<file path="src/rtl/md_ctl.sv">
// -----------------------------------------------------------------------------
// md_ctl -- multiply/divide sequencer for the EX stage of the 5-stage pipeline.
//
// Owns the architectural HI/LO registers. It decodes the EX-stage instruction
// for mult, multu, div, divu, mthi, mtlo, mfhi and mflo. Multiplies run with a
// fixed latency of MULT_CYCLES. Divides run on a 32-step restoring divider,
// followed by one sign-fixup cycle. While the unit is busy, any HI/LO-class
// instruction in EX is held back through `stall`.
//
// Parameters
//   MULT_CYCLES  busy cycles per multiply, 1..16
//
// Ports
//   clk       rising-edge clock
//   rst       synchronous, active-high reset
//   instr_ex  instruction currently in EX
//   ex_valid  EX slot holds a real instruction (not a bubble)
//   rs_val    forwarded rs: dividend / multiplicand / mthi-mtlo data
//   rt_val    forwarded rt: divisor / multiplier
//   stall     combinational freeze request for IF/ID/EX
//   busy      registered; a mult/div is in flight
//   hi, lo    architectural HI/LO, readable by mfhi/mflo in the same cycle
// -----------------------------------------------------------------------------
module md_ctl #(
  parameter int MULT_CYCLES = 4
) (
  input  logic        clk,
  input  logic        rst,
  input  logic [31:0] instr_ex,
  input  logic        ex_valid,
  input  logic [31:0] rs_val,
  input  logic [31:0] rt_val,
  output logic        stall,
  output logic        busy,
  output logic [31:0] hi,
  output logic [31:0] lo
);

  if (MULT_CYCLES < 1 || MULT_CYCLES > 16) begin : g_bad_param
    $error("md_ctl: MULT_CYCLES must be in 1..16");
  end

  localparam logic [5:0] OP_SPECIAL = 6'h00;
  localparam logic [5:0] F_MFHI     = 6'h10;
  localparam logic [5:0] F_MTHI     = 6'h11;
  localparam logic [5:0] F_MFLO     = 6'h12;
  localparam logic [5:0] F_MTLO     = 6'h13;
  localparam logic [5:0] F_MULT     = 6'h18;
  localparam logic [5:0] F_MULTU    = 6'h19;
  localparam logic [5:0] F_DIV      = 6'h1A;
  localparam logic [5:0] F_DIVU     = 6'h1B;

  localparam logic [3:0] CNT_INIT   = 4'(MULT_CYCLES - 1);

  typedef enum logic [1:0] {
    S_IDLE,
    S_MUL,
    S_DIV,
    S_FIX
  } state_t;

  state_t      state_q, state_d;
  logic        busy_q;
  logic [31:0] hi_q, hi_d;
  logic [31:0] lo_q, lo_d;

  // Datapath working registers
  logic [63:0] prod_q, prod_d;       // multiply result waiting out the latency
  logic [3:0]  cnt_q, cnt_d;         // multiply cycles left
  logic [4:0]  step_q, step_d;       // divide step index, 31 down to 0
  logic [31:0] rem_q, rem_d;         // partial remainder (always < divisor)
  logic [31:0] quo_q, quo_d;         // dividend bits shifting out, quotient bits shifting in
  logic [31:0] dvsr_q, dvsr_d;       // divisor magnitude
  logic        neg_quo_q, neg_quo_d;
  logic        neg_rem_q, neg_rem_d;
  logic        dbz_q, dbz_d;         // divide by zero: lo is forced to all ones

  // ---------------------------------------------------------------------------
  // Decode. Only OP and FUNCT matter; the remaining fields are don't-care.
  // ---------------------------------------------------------------------------
  logic [5:0] funct;
  logic       is_special;
  logic       op_mult, op_multu, op_div, op_divu, op_mthi, op_mtlo, op_mf;
  logic       is_hilo;
  logic       accept;
  logic       unused_instr;

  assign funct        = instr_ex[5:0];
  assign is_special   = (instr_ex[31:26] == OP_SPECIAL);
  assign unused_instr = ^instr_ex[25:6];

  assign op_mult  = is_special && (funct == F_MULT);
  assign op_multu = is_special && (funct == F_MULTU);
  assign op_div   = is_special && (funct == F_DIV);
  assign op_divu  = is_special && (funct == F_DIVU);
  assign op_mthi  = is_special && (funct == F_MTHI);
  assign op_mtlo  = is_special && (funct == F_MTLO);
  assign op_mf    = is_special && ((funct == F_MFHI) || (funct == F_MFLO));
  assign is_hilo  = op_mult | op_multu | op_div | op_divu | op_mthi | op_mtlo | op_mf;

  // Stall looks only at busy and the EX instruction, never at hi/lo.
  assign stall  = ex_valid & is_hilo & busy_q;
  assign accept = ex_valid & is_hilo & (state_q == S_IDLE);

  assign busy = busy_q;
  assign hi   = hi_q;
  assign lo   = lo_q;

  // ---------------------------------------------------------------------------
  // Multiplier. A single 64x64 multiplier whose low 64 bits give the exact
  // signed or unsigned 32x32 product, depending on how the operands are
  // extended.
  // ---------------------------------------------------------------------------
  logic [63:0] mul_a, mul_b, product;

  assign mul_a   = {{32{op_mult & rs_val[31]}}, rs_val};
  assign mul_b   = {{32{op_mult & rt_val[31]}}, rt_val};
  assign product = mul_a * mul_b;

  // ---------------------------------------------------------------------------
  // Divider operand preparation: signed divides run on magnitudes, and the
  // signs are applied again in FIX.
  // ---------------------------------------------------------------------------
  logic        rs_neg, rt_neg;
  logic [31:0] rs_mag, rt_mag;

  assign rs_neg = op_div & rs_val[31];
  assign rt_neg = op_div & rt_val[31];
  assign rs_mag = rs_neg ? (-rs_val) : rs_val;
  assign rt_mag = rt_neg ? (-rt_val) : rt_val;

  // One restoring step: shift the next dividend bit into the remainder, then
  // try the subtraction. A clear borrow bit means the divisor fit. With a zero
  // divisor every step fits, so the quotient becomes all ones and the
  // remainder becomes the dividend magnitude.
  logic [32:0] partial, diff;
  logic        fits;

  assign partial = {rem_q, quo_q[31]};
  assign diff    = partial - {1'b0, dvsr_q};
  assign fits    = ~diff[32];

  logic [31:0] quo_fix, rem_fix;

  assign quo_fix = neg_quo_q ? (-quo_q) : quo_q;
  assign rem_fix = neg_rem_q ? (-rem_q) : rem_q;

  // ---------------------------------------------------------------------------
  // Next-state and datapath logic
  // ---------------------------------------------------------------------------
  // NOTE: every signal gets a hold value first, so no path through the case
  // statement leaves a signal unassigned and a latch is never inferred.
  always_comb begin
    state_d   = state_q;
    hi_d      = hi_q;
    lo_d      = lo_q;
    prod_d    = prod_q;
    cnt_d     = cnt_q;
    step_d    = step_q;
    rem_d     = rem_q;
    quo_d     = quo_q;
    dvsr_d    = dvsr_q;
    neg_quo_d = neg_quo_q;
    neg_rem_d = neg_rem_q;
    dbz_d     = dbz_q;

    unique case (state_q)
      S_IDLE: begin
        if (accept) begin
          if (op_mthi) begin
            hi_d = rs_val;
          end else if (op_mtlo) begin
            lo_d = rs_val;
          end else if (op_mult || op_multu) begin
            prod_d  = product;
            cnt_d   = CNT_INIT;
            state_d = S_MUL;
          end else if (op_div || op_divu) begin
            rem_d     = '0;
            quo_d     = rs_mag;
            dvsr_d    = rt_mag;
            neg_quo_d = rs_neg ^ rt_neg;
            neg_rem_d = rs_neg;
            dbz_d     = (rt_val == 32'd0);
            step_d    = 5'd31;
            state_d   = S_DIV;
          end
          // mfhi/mflo: read-only, nothing to update
        end
      end

      S_MUL: begin
        if (cnt_q == 4'd0) begin
          hi_d    = prod_q[63:32];
          lo_d    = prod_q[31:0];
          state_d = S_IDLE;
        end else begin
          cnt_d = cnt_q - 4'd1;
        end
      end

      S_DIV: begin
        rem_d = fits ? diff[31:0] : partial[31:0];
        quo_d = {quo_q[30:0], fits};
        if (step_q == 5'd0) begin
          state_d = S_FIX;
        end else begin
          step_d = step_q - 5'd1;
        end
      end

      S_FIX: begin
        lo_d    = dbz_q ? 32'hFFFF_FFFF : quo_fix;
        hi_d    = rem_fix;
        state_d = S_IDLE;
      end

      default: state_d = S_IDLE;
    endcase
  end

  // ---------------------------------------------------------------------------
  // Architectural state: cleared by reset, which also aborts any operation.
  // ---------------------------------------------------------------------------
  always_ff @(posedge clk) begin
    if (rst) begin
      state_q <= S_IDLE;
      busy_q  <= 1'b0;
      hi_q    <= '0;
      lo_q    <= '0;
    end else begin
      state_q <= state_d;
      busy_q  <= (state_d != S_IDLE);
      hi_q    <= hi_d;
      lo_q    <= lo_d;
    end
  end

  // NOTE: the working registers are left without a reset. Each one is loaded
  // on the accept edge before it is read, so clearing them would only add
  // reset fan-out.
  always_ff @(posedge clk) begin
    prod_q    <= prod_d;
    cnt_q     <= cnt_d;
    step_q    <= step_d;
    rem_q     <= rem_d;
    quo_q     <= quo_d;
    dvsr_q    <= dvsr_d;
    neg_quo_q <= neg_quo_d;
    neg_rem_q <= neg_rem_d;
    dbz_q     <= dbz_d;
  end

endmodule

</file>
<file path="config.mk">
export PLATFORM = asap7
export DESIGN_NAME = md_ctl
export DESIGN_NICKNAME = d
export VERILOG_FILES = /design/src/rtl/md_ctl.sv
export SDC_FILE = /design/constraint.sdc
export NUM_CORES = 2
export LEC_CHECK = 0
export ABC_AREA = 1
export BUFFER_PORTS_ARGS = -buffer_cell BUFx3_ASAP7_75t_R
export CAP_MARGIN = 20
export CELL_PAD_IN_SITES_DETAIL_PLACEMENT = 1
export CELL_PAD_IN_SITES_GLOBAL_PLACEMENT = 2
export CORE_UTILIZATION = 41
export CORNER = WC
export CTS_BUF_LIST = BUFx8_ASAP7_75t_R
export CTS_CLUSTER_DIAMETER = 30
export DETAILED_ROUTE_END_ITERATION = 10
export PLACE_DENSITY = 0.86
export SLEW_MARGIN = 20
export SYNTH_ARGS = -nofsm -noshare
export SYNTH_HDL_FRONTEND = slang
export SYNTH_SLANG_ARGS = --single-unit
</file>
<file path="constraint.sdc">
# times in ps, capacitances in fF
create_clock -name clk -period 2460 [get_ports clk]
set_input_delay 246 -clock clk [delete_from_list [all_inputs] [get_ports clk]]
set_output_delay 246 -clock clk [all_outputs]
set_load 0.5 [all_outputs]
</file>
Yosys cells after proc, flatten, opt, wreduce, memory -nomap -nowiden

Cells that the tools add are included.

Multipliers: 1
Bitwise operators: 18
Equal/unequal tests: 22
Reduce and logical (&&, ||, !) cells: 26
Muxes and demuxes: 48
$add $sub $neg: 7

Operator list:

| cell                                                             | number |
|---|---|
| 32-bit 2-to-1 mux                                                | 23 |
| 32-bit case mux with 3 select lines                              | 2 |
| 32-bit negation                                                  | 4 |
| 32-bit case mux with 2 select lines                              | 2 |
| 33-bit by 33-bit multiplier with 64-bit output                   | 1 |
| 6-bit by 5-bit == test with 1-bit output (second input constant) | 8 |
| 33-bit by 32-bit subtractor with 33-bit output                   | 1 |
| 32-bit zero test                                                 | 1 |
| 5-bit 2-to-1 mux                                                 | 6 |
| 4-bit 2-to-1 mux                                                 | 5 |
| 2-bit inequality test (second input constant)                    | 9 |
| 6-bit AND reduction                                              | 3 |
| 2-bit 2-to-1 mux                                                 | 7 |
| 5-bit case mux with 2 select lines                               | 1 |
| 5-bit AND reduction                                              | 2 |
| 2-bit case mux with 4 select lines                               | 1 |
| 4-bit case mux with 2 select lines                               | 1 |
| 1-bit AND                                                        | 7 |
| 1-bit logical AND                                                | 7 |
| 7-bit AND reduction                                              | 1 |
| 6-bit zero test                                                  | 1 |
| 1-bit bitwise OR                                                 | 6 |
| 2-bit nonzero test                                               | 3 |
| 5-bit zero test                                                  | 1 |
| 12 further kinds                                                 | 19 |

Input bits: 99
Bits in registers: 239
Word-level logic and storage cells: 135
Output and inout bits: 66

Depth between registers and ports, before layout

Word-level depth: 13
Gate-level depth with buffers: 45
Gate-level depth less buffers: 40

Worst setup path before layout

Ideal clock, no wire load.

Kind: input to register
Start point: input instr_ex[30]
End point: register prod_q[63]
Library setup time: 29.9 ps
Slack: 518.5 ps
Cell stages on the path: 30
Required time: 2,430.1 ps
Path buffers: 3
Arrival time: 1,911.6 ps
Path through: NOR2x1 AND3x1 AND2x4 AND3x1 BUFx6f NAND2x2 NOR2x2 BUFx3 BUFx2 AND2x2 INVx1 FAx1 FAx1 FAx1 INVx1 FAx1 INVx1 FAx1 FAx1 FAx1 INVx1 FAx1 XNOR2x2 NAND2x1 NOR2x1 AO21x1 OR3x1 AOI21x1 XOR2x1 OAI21x1

Cells in the longest elaborated chain, start to end: 11
Elaborated cells between the ends (all ways): 23
Those cells by class: mul: 1; bitwise: 12; reduce/logical: 10

RTL lines:

| item                                                                                    | RTL line | text |
|---|---|---|
| start, declared                                                                         | 29       | `input logic [31:0] instr_ex,` |
| 6-bit zero test (*)                                                                     | 89       | `assign is_special = (instr_ex[31:26] == OP_SPECIAL);` |
| branches (longest 10 deep; another with 33-bit by 33-bit multiplier with 64-bit output) | --       |  |
| end signal, assigned                                                                    | 243      | `prod_q <= prod_d;` |
| end, declared                                                                           | 68       | `logic [63:0] prod_q, prod_d;` |

Every way passes the cells marked *.
A chain may end at the register's enable or synchronous reset.

Final worst setup path

Same ends and word-level chain as after synthesis.

==> flow_metrics.env <==
export IMPL_status="completed"
export IMPL_m3WireLength_um=11600
export IMPL_grt_first_pass_wirelength_um=32800
export IMPL_drv_cap=0
export IMPL_multi_input_area_um2=586
export IMPL_critPathRequiredTime_ps=2555
export IMPL_mostFrequentLayoutCell="INVx1"
export IMPL_synth_seq_cells=239
export IMPL_nFillCells=12900
export IMPL_arrival_ps=2167
export IMPL_die_area_um2=2080
export IMPL_fin_setup_tns_ps=0
export IMPL_gp_congestion=0.623
export IMPL_area_growth_syn_to_layout_pct=1.35
export IMPL_die_x_um=45.6
export IMPL_drv_slew=0
export IMPL_start_util_pct=41.1
export IMPL_hp_class="reg2reg"
export IMPL_grt_remaining_overflow=0
export IMPL_clockBufferDepth=3
export IMPL_drt_iter0_drc=1131
export IMPL_io_buffers=144
export IMPL_period_minus_slack_ps=2072
export IMPL_rows=161
export IMPL_grt_usage_pct=12.8
export IMPL_ant_nets=0
export IMPL_cp_slowest_cell="FAx1"
export IMPL_setup_worst_path_class="in2reg"
export IMPL_cts_inserted_buffers=34
export IMPL_ys_types=44
export IMPL_root_buffer="BUFx8"
export IMPL_worstMarginPinSlew_ps=256
export IMPL_fin_worst_skew_ps=10.2
export IMPL_antenna_cells=0
export IMPL_core_area_um2=1890
export IMPL_num_vias=56200
export IMPL_synthArstFlopShare_pct=0
export IMPL_fmax_mhz=483
export IMPL_postCtsSetupBuffers=0
export IMPL_nNetsFinal=8310
export IMPL_drive_above_1_share_pct=32.5
export IMPL_finalHoldViolCount=0
export IMPL_wirelength_m2_um=7610
export IMPL_fp_dieH_um=45.6
export IMPL_clkTransAtPathRegs_ps=22
export IMPL_ys_warnings_count=1
export IMPL_crit_top_cell="FAx1"
export IMPL_ys_seq_area_share_pct=8.95
export IMPL_slew_headroom_pct=20.1
export IMPL_worst_setup_path_start_kind="primary input"
export IMPL_regArea_um2=69.7
export IMPL_tritoncts="built"
export IMPL_cts_sinks=239
export IMPL_cp_end_kind="flip-flop"
export IMPL_hpwlAfterDp_um=18200
export IMPL_cp_max_fo=22
export IMPL_syn_inst=7335
export IMPL_clk_latency_ps=123
export IMPL_drt_vias_per_instance=7.38
export IMPL_finalCritPeriodShare_pct=84.2
export IMPL_rsz0062_at_grt="false"
export IMPL_path_buf_inv=8
export IMPL_max_stage_delay_ps=139
export IMPL_grt_pass1_vias=55300
export IMPL_grt_max_degree=74
export IMPL_synth_area_um2=778
export IMPL_ys_flop_type="DFFHQNx1"
export IMPL_drc=0
export IMPL_cp_top_family="adder cells"
export IMPL_drtPass1Iterations=4
export IMPL_finalSetupViolations=0
export IMPL_hold_buffers=0
export IMPL_routed_wl_m4_um=2320
export IMPL_synth_avg_cell_area_um2=0.106
export IMPL_final_cell_mix="2077 x INVx1, 1209 x AND2x2, 1017 x FAx1"
export IMPL_wl_per_cell_um=2.89
export IMPL_ctsHtreeMaxLevel=2
export IMPL_routed_wl_um=22000
export IMPL_cts_resized_gates=0
export IMPL_syn_nets=8451
export IMPL_ios=165
-- Yosys cell counts (all sizes together) (22+ instances only) --
library cell	number	area (um^2)
AO32	82	9.56
DFFHQN	239	69.7
XNOR2	100	16.0
AND3	99	9.00
MAJ	32	4.20
NOR2	391	34.7
OA21	78	7.96
BUF	423	31.2
AO221	22	3.21
AND2	1216	107
FA	1017	208
AOI21	60	7.00
INV	2088	91.5
AO21	450	39.4
OAI21	101	11.8
XOR2	490	78.7
OA211	81	9.45
NAND2	211	18.9
OR3	46	4.02
AOI221	51	10.4
-- worst reg2reg max path, delay by kind of cell (launching register included) --
family                     cells  stage delay (ps)
and+or+nand+nor                5              177
AOI/OAI and AO/OA             13              472
DFF                            1               96
xor gates and xnor gates       1              112
buffers and inverters          4              203
adders and majority gates      1               44
-- path summary, 6_finish.rpt --
kind	startpoint	endpoint	slack (ps)	cells past startpoint
worst max-delay path	instr_ex[30]	prod_q[63]$_DFFE_PP_	388	32
worst min-delay path	cnt_q[3]$_SDFFCE_PN0P_	cnt_q[3]$_SDFFCE_PN0P_	76	1
worst max register to register	quo_q[31]$_DFFE_PP_	rem_q[0]$_SDFFCE_PN0P_	1343	24
worst min register to register	cnt_q[3]$_SDFFCE_PN0P_	cnt_q[3]$_SDFFCE_PN0P_	76	1
-- layout make-up --
| class | instances | share of cell area, % |
|---|---|---|
| multi-input combinational | 4585 | 74.3 |
| inverter | 2088 | 11.6 |
| sequential | 239 | 8.84 |
| timing repair buffer | 246 | 2.75 |
| tap | 403 | 1.49 |
| clock buffer | 41 | 0.909 |
| clock inverter | 16 | 0.128 |
-- flip-flops by register name, indices dropped and copies added, names as in the netlist, 2 cells and up --
| signal | cells |
|---|---|
| prod_q | 64 |
| dvsr_q | 32 |
| hi | 32 |
| lo | 32 |
| quo_q | 32 |
| rem_q | 32 |
| step_q | 5 |
| cnt_q | 4 |
| state_q | 2 |
-- cell families after synthesis --
family / share of synthesized area, %
simple gates: 22.7
fa+ha+maj: 27.2
buf+inv: 15.8
xor+xnor: 12.2
compound gates: 13.2
flops: 8.95
-- per-stage QoR --
| step | utilization [%] | hold slack (ps) | cell area [um^2] | instances | worst slack, ps |
|---|---|---|---|---|---|
| 5_1_grt | 41.7 | 79.1 | 789 | 7618 | 315 |
| 3_5_place_dp | 41.2 | 75.5 | 779 | 7551 | 271 |
| 3_3_place_gp | 41.2 | 73.8 | 779 | 7547 | 242 |
| 2_1_floorplan | - | 71.3 | 778 | 7335 | 519 |
| 6_report | 41.7 | 76.2 | 789 | 7618 | 388 |
| 4_1_cts | 41.6 | 75.9 | 787 | 7608 | 406 |
-- routing by layer --
metal  part of all wire (%)  track usage [%]  vias to the layer above
M1                        -                -                    18800
M2                       35             29.1                    33900
M3                       53             28.6                     3203
M4                       11             2.62                      313
M5                      2.0             1.66                        6
M6                    0.045                0                        2
M7                    0.018                0                        -
Power is left out: the tool's default activity adds up to more than one toggle a clock period on the data nets, which glitch-free logic cannot reach.
